### config.mk
export PLATFORM = asap7
export DESIGN_NAME = div16by8_seq
export DESIGN_NICKNAME = d
export VERILOG_FILES = /design/src/rtl/div16by8_seq.sv
export SDC_FILE = /design/constraint.sdc
export NUM_CORES = 1
export LEC_CHECK = 0
export ABC_AREA = 0
export ABC_CLOCK_PERIOD_IN_PS = 510
export BUFFER_PORTS_ARGS = -buffer_cell BUFx2_ASAP7_75t_R
export CAP_MARGIN = 20
export CORE_ASPECT_RATIO = 0.7
export CORE_MARGIN = 1.2
export CORE_UTILIZATION = 35
export CORNER = TC
export DETAILED_ROUTE_END_ITERATION = 8
export PLACE_DENSITY = 0.59
export SLEW_MARGIN = 20
export SYNTH_ARGS = -nofsm -noshare
export SYNTH_HDL_FRONTEND = slang
export SYNTH_SLANG_ARGS = --single-unit
### constraint.sdc
# times in ps, capacitances in fF
create_clock -name clk -period 510 [get_ports clk]
set_input_delay 25.5 -clock clk [delete_from_list [all_inputs] [get_ports clk]]
set_output_delay 25.5 -clock clk [all_outputs]
set_load 1 [all_outputs]
### src/rtl/div16by8_seq.sv
// Sequential radix-2 restoring divider, one quotient bit per clock.
// Valid/ready handshakes on both sides; outputs come straight from registers.
module div16by8_seq #(
  parameter int DW = 16,
  parameter int VW = 8
) (
  input  logic          clk,
  input  logic          rst,
  input  logic          in_valid,
  output logic          in_ready,
  input  logic [DW-1:0] dividend,
  input  logic [VW-1:0] divisor,
  output logic          out_valid,
  input  logic          out_ready,
  output logic [DW-1:0] quotient,
  output logic [VW-1:0] remainder,
  output logic          div_by_zero
);

  localparam int CW = $clog2(DW + 1);
  localparam logic [CW-1:0] LAST = CW'(DW - 1);

  typedef enum logic [1:0] {
    IDLE,
    CALC,
    DONE
  } state_e;

  state_e state_q, state_d;

  // Partial remainder stays below D after every step, so its top bit
  // is always zero; the extra bit only exists in the trial value t.
  logic [VW-1:0] r_q, r_d;
  logic [DW-1:0] q_q, q_d;
  logic [VW-1:0] d_q, d_d;
  logic [CW-1:0] cnt_q, cnt_d;
  logic          dbz_q, dbz_d;

  logic [VW:0] t;
  logic [VW:0] diff;
  logic        ge;

  always_comb begin
    t    = {r_q, q_q[DW-1]};
    diff = t - {1'b0, d_q};
    ge   = (t >= {1'b0, d_q});
  end

  always_comb begin
    state_d = state_q;
    r_d     = r_q;
    q_d     = q_q;
    d_d     = d_q;
    cnt_d   = cnt_q;
    dbz_d   = dbz_q;
    unique case (state_q)
      IDLE: begin
        if (in_valid) begin
          q_d   = dividend;
          d_d   = divisor;
          r_d   = '0;
          cnt_d = '0;
          if (divisor == '0) begin
            dbz_d   = 1'b1;
            q_d     = '1;
            state_d = DONE;
          end else begin
            dbz_d   = 1'b0;
            state_d = CALC;
          end
        end
      end
      CALC: begin
        r_d   = ge ? diff[VW-1:0] : t[VW-1:0];
        q_d   = {q_q[DW-2:0], ge};
        cnt_d = cnt_q + CW'(1);
        if (cnt_q == LAST) begin
          state_d = DONE;
        end
      end
      DONE: begin
        if (out_ready) begin
          state_d = IDLE;
        end
      end
      default: begin
        state_d = IDLE;
      end
    endcase
  end

  always_ff @(posedge clk or posedge rst) begin
    if (rst) begin
      state_q <= IDLE;
      r_q     <= '0;
      q_q     <= '0;
      d_q     <= '0;
      cnt_q   <= '0;
      dbz_q   <= 1'b0;
    end else begin
      state_q <= state_d;
      r_q     <= r_d;
      q_q     <= q_d;
      d_q     <= d_d;
      cnt_q   <= cnt_d;
      dbz_q   <= dbz_d;
    end
  end

  assign in_ready    = (state_q == IDLE);
  assign out_valid   = (state_q == DONE);
  assign quotient    = q_q;
  assign remainder   = r_q;
  assign div_by_zero = dbz_q;

endmodule

After elaboration in Yosys (flattened, before gate mapping)
Index checks and enable logic that the tools add are counted.
{"block": "op_classes", "n_addsub": 2, "magnitude_cmp": 1, "reduce_logical": 6, "eq_ne": 6, "muxes": 14}
{"operator": "$mux W16", "count": 2}
{"operator": "$pmux W16 S2", "count": 1}
{"operator": "$mux W8", "count": 2}
{"operator": "$pmux W8 S2", "count": 1}
{"operator": "$pmux W5 S2", "count": 1}
{"operator": "$ge A9 B8 Y1", "count": 1}
{"operator": "$logic_not A8 Y1", "count": 1}
{"operator": "$mux W2", "count": 4}
{"operator": "$sub A8 B8 Y8", "count": 1}
{"operator": "$pmux W2 S3", "count": 1}
{"operator": "$add A5 B1 Y5 const B", "count": 1}
{"operator": "$eq A5 B4 Y1 const B", "count": 1}
{"operator": "$mux W5", "count": 1}
{"operator": "$ne A2 B2 Y1 const B", "count": 2}
{"operator": "$reduce_and A2 Y1", "count": 2}
{"operator": "$reduce_and A3 Y1", "count": 1}
{"operator": "$eq A2 B1 Y1 const B", "count": 1}
{"operator": "$eq A2 B2 Y1 const B", "count": 1}
{"operator": "$logic_not A2 Y1", "count": 1}
{"operator": "$ne A2 B1 Y1 const B", "count": 1}
{"operator": "$reduce_bool A2 Y1", "count": 1}
{"operator": "$mux W1", "count": 1}
{"block": "word_totals", "reg_bits": 40, "word_cells": 35}

Logic depth before layout (Yosys ltp)
Gate-level depths: netlist (run 1).
{"block": "depth", "ltp_word": 4, "ltp_mapped": 8}

Least setup slack after synthesis (run 1)
Ideal clock, no wire load.
{"block": "synth_timing", "path_type": "reg2reg", "from": "register d_q[3]", "to": "register r_q[1], in the netlist remainder[1]", "setup_time_ps": 8.6, "stages_incl_launch_ff": 7, "t_arrival_ps": 293.2, "slack_ps": 208.1, "path_cell_list": "DFFASRHQNx1 XNOR2x1 OA211x2 OA31x2 OA21x2 OA211x2 AO221x2"}
{"block": "synth_between", "elab_chain_cells": 3}
{"element": "start: declaration", "line": "35", "text": "logic [VW-1:0] d_q, d_d;"}
{"element": "start signal: assignment", "line": "97", "text": "d_q <= '0;"}
{"element": "start signal: assignment", "line": "104", "text": "d_q <= d_d;"}
{"element": "$ge A9 B8 Y1", "line": "46", "text": "ge = (t >= {1'b0, d_q});"}
{"element": "$mux W8", "line": "74", "text": "r_d = ge ? diff[VW-1:0] : t[VW-1:0];"}
{"element": "$pmux W8 S2", "line": "56", "text": "unique case (state_q)"}
{"element": "end signal: assignment", "line": "102", "text": "r_q <= r_d;"}
{"element": "end: declaration", "line": "33", "text": "logic [VW-1:0] r_q, r_d;"}
Every way passes these cells.
A chain may end at the register's enable or synchronous reset.

Final worst setup path (run 1)
{"block": "layout_timing", "from": "register state_q[1]", "to": "register q_q[5], in the netlist quotient[5]"}
{"block": "layout_between", "elab_chain_cells": 3, "word_cells_on_any_way": 6, "classes_between": "eq/ne (2); mux (1); reduce/logical (3)"}
{"element": "start: declaration", "line": "29", "text": "state_e state_q, state_d;"}
{"element": "start signal: assignment", "line": "101", "text": "state_q <= state_d;"}
{"element": "$eq A2 B1 Y1 / $logic_not A2 Y1 (equally long branches)", "line": "56"}
{"element": "$reduce_bool A2 Y1 (no line) / $ne A2 B2 Y1 (equally long branches)"}
{"element": "$reduce_and A2 Y1 (no line)"}
{"element": "end signal: assignment", "line": "103", "text": "q_q <= q_d;"}
{"element": "end: declaration", "line": "34", "text": "logic [DW-1:0] q_q, q_d;"}
Parallel ways exist; a longest one is shown, timed or not.

==> results of run 1 <==
-- per-layer routing --
layer | wire (µm) | vias up | global-route usage (%) | part of all wire (%)
M1 | - | 1140 | - | -
M2 | 389 | 1731 | 16.48 | 45
M3 | 369 | 199 | 10.64 | 42
M4 | 74 | 42 | 1.560 | 8.5
M5 | 36 | 0 | 2.015 | 4.1
M6 | 0 | 0 | 0 | 0
M7 | 0 | - | 0 | 0
-- report_power, final --
part | internal [µW] | switching (µW) | total (µW)
clock network | 27.9 | 29.3 | 57.2
logic | 175 | 170 | 345
registers | 138 | 37.8 | 175
-- worst max-delay path by stage --
| stage | startpoint | end | slack (ps) | cells past startpoint |
|---|---|---|---|---|
| final | state_q[1] | quotient[5] | 167 | 4 |
| after global routing | state_q[1] | quotient[5] | 152 | 4 |
| after CTS | state_q[1] | quotient[5] | 166 | 4 |
| after detailed placement | in_valid | quotient[2] | 164 | 5 |
| after global placement | in_valid | quotient[12] | 171 | 5 |
| after floorplan | d_q[3] | remainder[1] | 208 | 6 |
-- timing repair --
action | CTS | global route
hold buffers | 9 | 0
endpoints found under the hold margin | 9 | 0
resized for setup | 0 | 0
endpoints found under the setup margin | 0 | 0
-- worst reg2reg max path: cells and delay by family (launching register included) --
| kind | cells | stage delay (ps) |
|---|---|---|
| AOI/OAI and AO/OA | 1 | 52 |
| DFF | 1 | 63 |
| and+or+nand+nor | 2 | 191 |
| buffers and inverters | 1 | 31 |
-- kinds of logic (layout without fill, tap and decap cells) --
family	after synthesis	in the layout	share of synthesized area, %
compound gates	91	91	28.30
xor+xnor	12	12	5.057
fa+ha+maj	2	2	0.8679
buf+inv	53	111	7.736
flops	40	40	39.25
other cells	1	40	0.1132
simple gates	78	78	18.68
-- flip-flops by register name, summed over array words and instances (netlist names) --
signal and flops:
remainder 8, quotient 16, div_by_zero 1, state_q 2, d_q 8, cnt_q 5
-- cell type report --
| type | instances | share of cell area [%] |
|---|---|---|
| multi-input cells | 183 | 43.83 |
| flip-flops and latches | 40 | 32.51 |
| repair buffers | 67 | 10.60 |
| well taps | 64 | 4.001 |
| tie cells | 40 | 3.751 |
| inverters | 37 | 3.626 |
| clock buffers | 7 | 1.688 |
-- placed cells by master (no fill, tap or decap), types with 2 or more instances in the layout --
cell / netlist / final
OR3x1_ASAP7_75t_R: 10 / 10
NOR2x1_ASAP7_75t_R: 3 / 3
INVx1_ASAP7_75t_R: 32 / 32
OA22x2_ASAP7_75t_R: 2 / 2
AO21x1_ASAP7_75t_R: 27 / 27
DFFASRHQNx1_ASAP7_75t_R: 40 / 40
OA31x2_ASAP7_75t_R: 3 / 3
AO32x1_ASAP7_75t_R: 3 / 3
XNOR2x1_ASAP7_75t_R: 2 / 2
OAI21x1_ASAP7_75t_R: 7 / 7
AOI22x1_ASAP7_75t_R: 2 / 2
OR2x2_ASAP7_75t_R: 3 / 3
NAND2x1_ASAP7_75t_R: 15 / 15
AO221x1_ASAP7_75t_R: 18 / 18
AND2x2_ASAP7_75t_R: 12 / 12
AO221x2_ASAP7_75t_R: 4 / 4
BUFx2_ASAP7_75t_R: 11 / 64
AND3x1_ASAP7_75t_R: 23 / 23
AO22x1_ASAP7_75t_R: 2 / 2
XOR2x2_ASAP7_75t_R: 2 / 2
BUFx3_ASAP7_75t_R: 4 / 4
TIEHIx1_ASAP7_75t_R: 1 / 40
OA211x2_ASAP7_75t_R: 7 / 7
BUFx4_ASAP7_75t_R: 0 / 5
XNOR2x2_ASAP7_75t_R: 8 / 8
AND4x1_ASAP7_75t_R: 4 / 4
OA21x2_ASAP7_75t_R: 13 / 13
OR4x1_ASAP7_75t_R: 2 / 2
INVx2_ASAP7_75t_R: 5 / 5
-- through the flow --
stage	area (µm²)	setup WS, ps
after global placement	45.20	170.6
after floorplan	40.34	208.1
final	46.64	166.8
after CTS	46.64	165.5
after global routing	46.64	152.2
after detailed placement	45.20	164.4
==> run summary, run 1 <==
The run finished with clean final reports. The final clock period utilization by the worst path came out at 67.29%. The cell leakage power came out at 0.03248 µW. The signal on the critical path passes through INVx1 -> OR3x1 -> NOR2x1 -> AO221x1. The ratio of total power to cell area came out at 12390 nW/µm². Setup violations remaining at the end of the flow were counted as 0.

STA classifies the critical path startpoint as a flop. The first global-routing pass estimated 1354 µm of wire. The sum of negative setup slack came out at 0 ps. Counting instances in the post-synthesis netlist gives the leading cell types as DFFASRHQNx1_ASAP7_75t_R (40), INVx1_ASAP7_75t_R (32), AO21x1_ASAP7_75t_R (27), AND3x1_ASAP7_75t_R (23), AO221x1_ASAP7_75t_R (18). After synthesis, the mean cell area works out to 0.1395 µm². The post-CTS setup-driven buffer insertion count is 0.

The number of max-capacitance violations reported came out at 0. The clock passes through at most 2 buffers. The area growth from synthesis to layout is 20.72%. Synthesis produced a netlist whose cell count is 277. Timing would allow up to 2.914 GHz. TritonCTS built the clock tree. The total global routing track utilization is 6.260%. The count of pins over their slew limit came out at 0. The number of optimization iterations in the first detailed-route pass is 4. The share of async-settable or async-resettable flops after synthesis is 100.0%. The clock-pin transition on the worst setup and hold timing paths came out at 24 ps. The total count of hold-check failures in the final report came to 0. The largest individual stage delay along the critical path comes from the cell OR3x1_ASAP7_75t_R. The clock sink total is 40. Hold is met by 5.908 ps. After synthesis, flip-flops and latches occupy 39.25% of the total area. The total grt overflow is 0. The relative max-transition margin came out at 40.53%.

The area of the die came out at 167.4 µm². The critical path in this run is classified as reg -> reg. The clock root buffer is BUFx4_ASAP7_75t_R. The filler cells instantiated in the layout total 588.

In the routed design, unresolved DRC markers number 0. At the pin with the least slew margin, the transition time is 190.3 ps. In this run the standard cell core region covers 107.8 µm².

The worst vdd rail ir drop came out at 2.547 mV. The clock arrives with 3.449 ps of skew. The sequential cells in the finished layout cover a total of 15.16 µm². For the worst-skew pair, the clock arrives at the later sink with an insertion delay of 56 ps. The biggest area contributor in the post-synthesis netlist is DFFASRHQNx1_ASAP7_75t_R.

The largest net degree at the start of global routing came out at 41. The half-perimeter wire length after detailed placement is 651.9 µm. The number of placement rows is 32.

The synthesis warning total came out at 1. The most instantiated library cell after synthesis is DFFASRHQNx1_ASAP7_75t_R. Data on the critical path arrives at its endpoint at 394 ps. On the worst path, the slowest cell contributes a delay of 97 ps. The final antenna-violating net count came out at 0. The count of routing violations after the opening detailed-route iteration came out at 140.

The largest delay contributor family on the critical path is simple AND/OR/NAND/NOR gates. The flip-flop and latch count after synthesis came out at 40. The number of buffers and inverters on the critical path came out at 1.

The die extent in x came out at 14.96 µm. The total clock buffers created by CTS came out at 5. The startpoint identified for the worst register-to-register timing path is state_q[1]. Once the floorplan was initialized, standard cells occupied 35.85% of the core. The area of the multi-input gates is 20.44 µm². At the worst endpoint, the required time is 561 ps. Across all register-to-register paths, the minimum setup slack is 167 ps.

For this design the top-level I/O count stands at 55. The routed wirelength normalized by instance count is 1.984 µm. The placer's final routability congestion estimate came out at 0.5364.

The die is 11.19 µm tall. The number of nets in the layout came out at 403. The routed via count divided by cell count came out at 7.105. Across all layers, the routed design uses 3112 vias. Port buffering added 54 buffers. The worst setup path is captured at a flop. The count of H-tree levels built during CTS came out at 2. For the worst flop-to-flop path, the logic depth is 4. The endpoint identified for the worst register-to-register timing path is quotient[5]. Of all nets on the critical path, the largest fanout is 23. The utilization after layout is 43.28%. The detailed-route wire length came out at 869 µm. Setup repair after global routing left no endpoint under its margin. The cell total after placement came out at 422. The synthesized netlist contains 40 unique library cells. Sorting the synthesized cells by area gives the leading types as DFFASRHQNx1_ASAP7_75t_R (39%), AO221x1_ASAP7_75t_R (6.8%), AO21x1_ASAP7_75t_R (6.1%), AND3x1_ASAP7_75t_R (5.2%), INVx1_ASAP7_75t_R (3.6%).

0 antenna diodes ended up in the layout. The post-synthesis cell area came out at 38.64 µm². The finished layout holds 438 standard cells, fillers aside. Among all flip-flop cells after synthesis, the most frequent one is DFFASRHQNx1_ASAP7_75t_R.

The min-delay analysis places its worst path in the category in -> async. The clock period could shrink to 343.2 ps. The via count of the first global-routing pass is 2712. The share of cells above drive strength 1 is 37.17%. The total power consumption of the routed design came out at 577.9 µW. The share of Yosys cell area claimed by the top area cell type is 39.25%.
Note: power is estimated with default switching activity, not from simulation.
==> inputs of run 2 (changes only) <==
ABC_CLOCK_PERIOD_IN_PS = 290   (was 510)
PLACE_DENSITY = 0.61   (was 0.59)
clock period = 290 ps   (was 510 ps; I/O delays follow)
==> run summary, run 2 (synthesis gave the netlist of run 1 again) <==
IR analysis of the VDD net gives a maximum drop of 4.991 mV. The detailed router finished its first iteration with 108 violations. Headroom to the max-slew limit came out at 59.68%. Setup violations remaining at the end of the flow were counted as 4. The most critical setup path has its endpoint at remainder[1]. Setup repair after global routing could not meet its margin everywhere. The final worst-path setup slack is -4.564 ps. The number of flip-flops under the largest register name is 16.

The number of design rule violations left after detail routing is 0. The clock root buffer is BUFx4_ASAP7_75t_R. The half-perimeter wire length after detailed placement is 714.2 µm. The floorplan step defined a die boundary enclosing 167.4 µm². The min-delay analysis places its worst path in the category in -> reg. Clock-pin slew was measured on the worst setup and hold paths at 23 ps.

In this run the critical register-to-register path is captured at remainder[1]. The upper clock frequency limit is 3.395 GHz. The global-route wire length before repair is 1467 µm. The layout has 605 filler cells.

The count of inserted antenna diode cells is 0. The post-route worst hold slack is 1.844 ps. Once detail routing completed, the nets flagged for antenna violations numbered 0.

The core footprint is 107.8 µm². Entering global routing, the biggest net connects 41 pins. The number of optimization iterations in the first detailed-route pass came out at 4. Counting cells, the worst reg-to-reg path comes to 6. The ratio of total power to cell area is 22580 nW/µm². The starting density of the core is 35.85%. The total grt overflow is 0. The number of placement rows is 32. The cell leakage power is 0.03842 µW. The detailed-route wire length came out at 956 µm. The growth of design area from synthesis to finish is 31.13%.

The total count of hold-check failures in the final report is 0. The total global routing track utilization came out at 6.863%. The endpoint type of the worst setup path is a flop. The via count of the first global-routing pass came out at 2995.

The slew of the pin with the lowest slew margin is 129.0 ps. The tool flagged a number of max-cap violations equal to 0. The origin of the critical flop-to-flop path is d_q[5]. The endpoint required time on the critical path came out at 342 ps.

In this run the horizontal extent of the chip is 14.96 µm. The utilization after layout is 47.01%. Detailed routing inserted a total of 3306 vias.

The TritonCTS clock tree is built. The share of cells above drive strength 1 is 44.26%. The library cell used most frequently in the layout, excluding fill and tap cells, is BUFx2_ASAP7_75t_R.

The count of pins over their slew limit was 0. The placer's final routability congestion estimate is 0.6026. The clock latency of the later-clocked register in the worst-skew pair is 55 ps. The run finished, with violations left. The origin of the worst setup path is d_q[5]. The final reports fail on negative setup slack. The setup check on the worst reg-to-reg path leaves a slack of -5 ps. Subtracting the final worst setup slack from the clock period gives 294.6 ps. Dividing the detail-routed wire length by the instance count gives 1.983 µm.

The total clock buffers created by CTS is 5. In the finished design, the share of the clock period the worst path needs comes to 101.6%. The number of nets in the layout is 447. The number of primary I/O pins came out at 55. The worst setup path is of the reg -> reg kind.

The biggest fanout along the worst timing path came out at 6. The routed via count divided by cell count is 6.859. The number of buffers inserted by port buffering is 54.

The number of buffers on the longest clock path came out at 2. The clock tree synthesis step divided the H-tree into 2 levels. Between clock sinks in the finished design, the worst skew comes to 3.556 ps. The clock sink total is 40. The die is 11.19 µm tall. In the layout the commonest cells are BUFx2_ASAP7_75t_R (74), DFFASRHQNx1_ASAP7_75t_R (40), TIEHIx1_ASAP7_75t_R (40), BUFx3_ASAP7_75t_R (34), INVx1_ASAP7_75t_R (32).

The startpoint class of the critical path is a flop. STA puts the critical path data arrival time at 346 ps.
run 2: cell count changes in the layout (fill, tap and decap cells not counted), sizes merged:
cell,before,now
BUF,74,118
run 2: critical path, stage by stage, from the launching register on:
cell and delay (ps):
DFFASRHQNx1_ASAP7_75t_R 73, XNOR2x2_ASAP7_75t_R 38, AND3x4_ASAP7_75t_R 27, AND4x2_ASAP7_75t_R 35, AOI221x1_ASAP7_75t_R 42, AND2x2_ASAP7_75t_R 40
AO221x2_ASAP7_75t_R 34
run 2: worst min path at each step:
stage                           from         end  slack, ps  depth (start not counted)
after floorplan           divisor[6]      d_q[6]         25                          1
after global placement    divisor[2]      d_q[2]         43                          2
after detailed placement  divisor[2]      d_q[2]         43                          2
after CTS                  out_ready  state_q[1]          2                          4
after global routing       out_ready  state_q[1]          3                          4
final                      out_ready  state_q[1]          2                          4
run 2: cell type report:
type                    count  area (µm²)  share of cell area (%)
tie cells                  40       1.750                   3.453
flip-flops and latches     40       15.16                   29.93
inverters                  37       1.691                   3.338
repair buffers            111       8.879                   17.53
well taps                  64       1.866                   3.683
clock buffers               7      0.7873                   1.554
multi-input cells         183       20.53                   40.52
run 2: power breakdown:
group	switching (µW)	leakage, µW	internal, µW
Combinational	355	0.0309	398
Sequential	48.2	0.00658	242
Clock	51.7	0.000972	49.1
Total	455	0.0384	689
run 2: what timing repair did:
action | CTS | global route
hold buffers | 19 | 0
resized for setup | 1 | 2
pin swaps | 6 | 12
endpoints found under the setup margin | 6 | 9
hold endpoints to repair | 24 | 0
setup buffers | 2 | 0
run 2: per-layer routing:
layer / GRT usage (%) / wire length, µm / up-vias / part of all wire (%)
M3: 12.23 / 405 / 217 / 42
M4: 2.188 / 105 / 42 / 11
M2: 17.64 / 412 / 1818 / 43
M7: 0 / 0 / - / 0
M6: 0 / 0 / 0 / 0
M5: 1.436 / 32 / 0 / 3.3
M1: - / - / 1229 / -
run 2: per-stage QoR:
| stage | area (µm²) | TNS [ps] | std cells | power, µW | setup WS [ps] |
|---|---|---|---|---|---|
| 3_5_place_dp | 48.23 | -20.34 | 454 | 1026 | -8.144 |
| 6_report | 50.67 | -17.22 | 482 | 1144 | -4.564 |
| 5_1_grt | 50.67 | -74.12 | 482 | 1188 | -12.64 |
| 4_1_cts | 50.59 | -12.85 | 482 | 1141 | -3.725 |
| 2_1_floorplan | 40.34 | -32.96 | 316 | 824.9 | -8.792 |
| 3_3_place_gp | 48.23 | -10.68 | 454 | 1025 | -4.439 |
==> inputs of run 3 (changes only) <==
CTS_BUF_LIST = BUFx16f_ASAP7_75t_R   (was default)
==> run summary, run 3 (synthesis gave the netlist of run 1 again) <==
The count of pins over their slew limit came out at 0. The count of buffers added on input and output ports is 54. The design area came out at 50.58 µm². The number of buffers and inverters on the critical path came out at 0. On the worst path, the slowest cell contributes a delay of 69 ps. The final antenna-violating net count is 0. The finished layout holds 469 standard cells, fillers aside. The via count of the first global-routing pass is 2955.

The worst setup path is of the reg -> reg kind. The relative max-transition margin came out at 59.65%. The clock sink total is 40. The number of max-capacitance violations reported is 0. The total number of vias is 3216. 55 I/O pins were placed. The flow ran to the end, but the final reports show violations.

The startpoint class of the critical path is a flop. The total count of hold-check failures in the final report is 0. The final clock period utilization by the worst path came out at 101.9%. The final worst-path setup slack came out at -5.600 ps. Before antenna repair, the detailed router went through 4 iterations. Clock tree synthesis selected as its root buffer the cell BUFx16f_ASAP7_75t_R. The number of nets in the layout is 434.

The total power consumption of the routed design came out at 1222 µW. The library cell used most frequently in the layout, excluding fill and tap cells, is BUFx2_ASAP7_75t_R. STA classifies the critical path endpoint as a flop. The wire-length estimate of the detail-placed layout is 714.2 µm. Counting cells, the worst reg-to-reg path comes to 6. The count of routing violations after the opening detailed-route iteration is 113.

The clock latency of the later-clocked register in the worst-skew pair came out at 41 ps. The core footprint is 107.8 µm². The final-layout fill cell count came out at 587. The worst register-to-register path begins at d_q[5].

The growth of design area from synthesis to finish came out at 30.91%. The clock-pin transition on the worst setup and hold timing paths is 11 ps. VDD sags by at most 6.144 mV. The total grt overflow is 0. The die is 11.19 µm tall. The worst hold path begins at divisor[6]. The die covers 167.4 µm². The cell leakage power is 0.03909 µW. Data on the critical path is required at its endpoint by 323 ps. TritonCTS built the clock tree. Between clock sinks in the finished design, the worst skew comes to 2.893 ps.

Entering global routing, the biggest net connects 41 pins. Setup violations remaining at the end of the flow were counted as 4. Of all nets on the critical path, the largest fanout is 6. The post-route minimum period came out at 295.6 ps. The count of inserted antenna diode cells came out at 0. The number of design rule violations left after detail routing is 0. The cell depth of the worst setup path is 6. After detailed routing, the average wire length per cell comes to 2.019 µm. The total clock buffers created by CTS came out at 5. The most critical setup path has its startpoint at d_q[5]. The signal on the critical path passes through XNOR2x2 -> AND3x4 -> AND4x2 -> AOI221x1 -> AND2x2 -> AO221x2.

The sum of negative setup slack came out at -19.98 ps. The ratio of total power to cell area is 24170 nW/µm². The placer's final routability congestion estimate came out at 0.6026. The starting density of the core is 35.85%.

The die extent in x is 14.96 µm. The number of flip-flops under the largest register name came out at 16. The share of cells above drive strength 1 is 42.22%. The first global-routing pass estimated 1453 µm of wire.

Setup repair after global routing could not meet its margin everywhere. The slowest cell on the critical path is DFFASRHQNx1_ASAP7_75t_R. The data arrival time of the critical path is 328 ps. The path class of the tightest hold or removal check is in -> reg. The total global routing track utilization is 6.851%.

Counting tap cells, the placed design contains a total of 454 instances. The kind of cell with the highest combined delay along the critical path is simple AND/OR/NAND/NOR gates. The slew of the pin with the lowest slew margin came out at 129.1 ps.

The count of H-tree levels built during CTS came out at 2. The number of placement rows is 32. In this run the cell area measured after placement is 48.23 µm². The detailed-route wire length is 947 µm. The worst hold path cell count is 2.

The final reports fail on negative setup slack. Counting along the longest clock path gives a buffer depth of 2. In the routed layout, each cell is associated on average with a via count of 6.857. Derived from the worst setup path, the maximum achievable clock frequency is 3.383 GHz. In the layout the commonest cells are BUFx2_ASAP7_75t_R (60), DFFASRHQNx1_ASAP7_75t_R (40), TIEHIx1_ASAP7_75t_R (40), BUFx3_ASAP7_75t_R (34), INVx1_ASAP7_75t_R (33).
run 3: cell count changes in the layout (fill, tap and decap cells not counted), sizes merged:
cell	before	now
BUF	118	103
INV	37	39
run 3: final cells by class:
class,count,area (µm²),share of cell area [%]
clock buffers,5,1.604,3.171
clock inverters,2,0.1021,0.2018
inverters,37,1.691,3.344
multi-input cells,183,20.47,40.47
flip-flops and latches,40,15.16,29.98
well taps,64,1.866,3.690
tie cells,40,1.750,3.459
repair buffers,98,7.932,15.68
run 3: report_power, final:
group | internal [µW] | switching (µW)
sequential | 244 | 48.1
clock | 120 | 63.4
combinational | 394 | 352
run 3: final timing paths:
check,endpoint,slack [ps]
max,remainder[1],-6
min,d_q[6],0.7
max reg2reg,remainder[1],-6
min reg2reg,div_by_zero,72
max in group asynchronous,d_q[1],241
min in group asynchronous,quotient[11],12
run 3: repair_timing:
item	4_1_cts	5_1_grt
setup buffers	2	0
endpoints found under the hold margin	6	0
pin swaps	6	9
setup endpoints to repair	6	9
hold buffers	6	0
gates resized for setup	1	1
run 3: through the flow:
step	utilization, %	hold WS [ps]	worst slack [ps]
CTS	46.92	0.6656	-2.988
floorplan	-	25.17	-8.792
detailed placement	44.75	43.01	-8.144
finish	46.93	0.7427	-5.600
global route	46.93	0.9551	-9.873
global placement	44.75	42.83	-4.439
run 3: layer usage:
metal	track usage [%]	wire length, µm
M6	0	0
M5	1.688	36
M2	17.84	402
M7	0	0
M3	11.82	390
M4	2.188	117
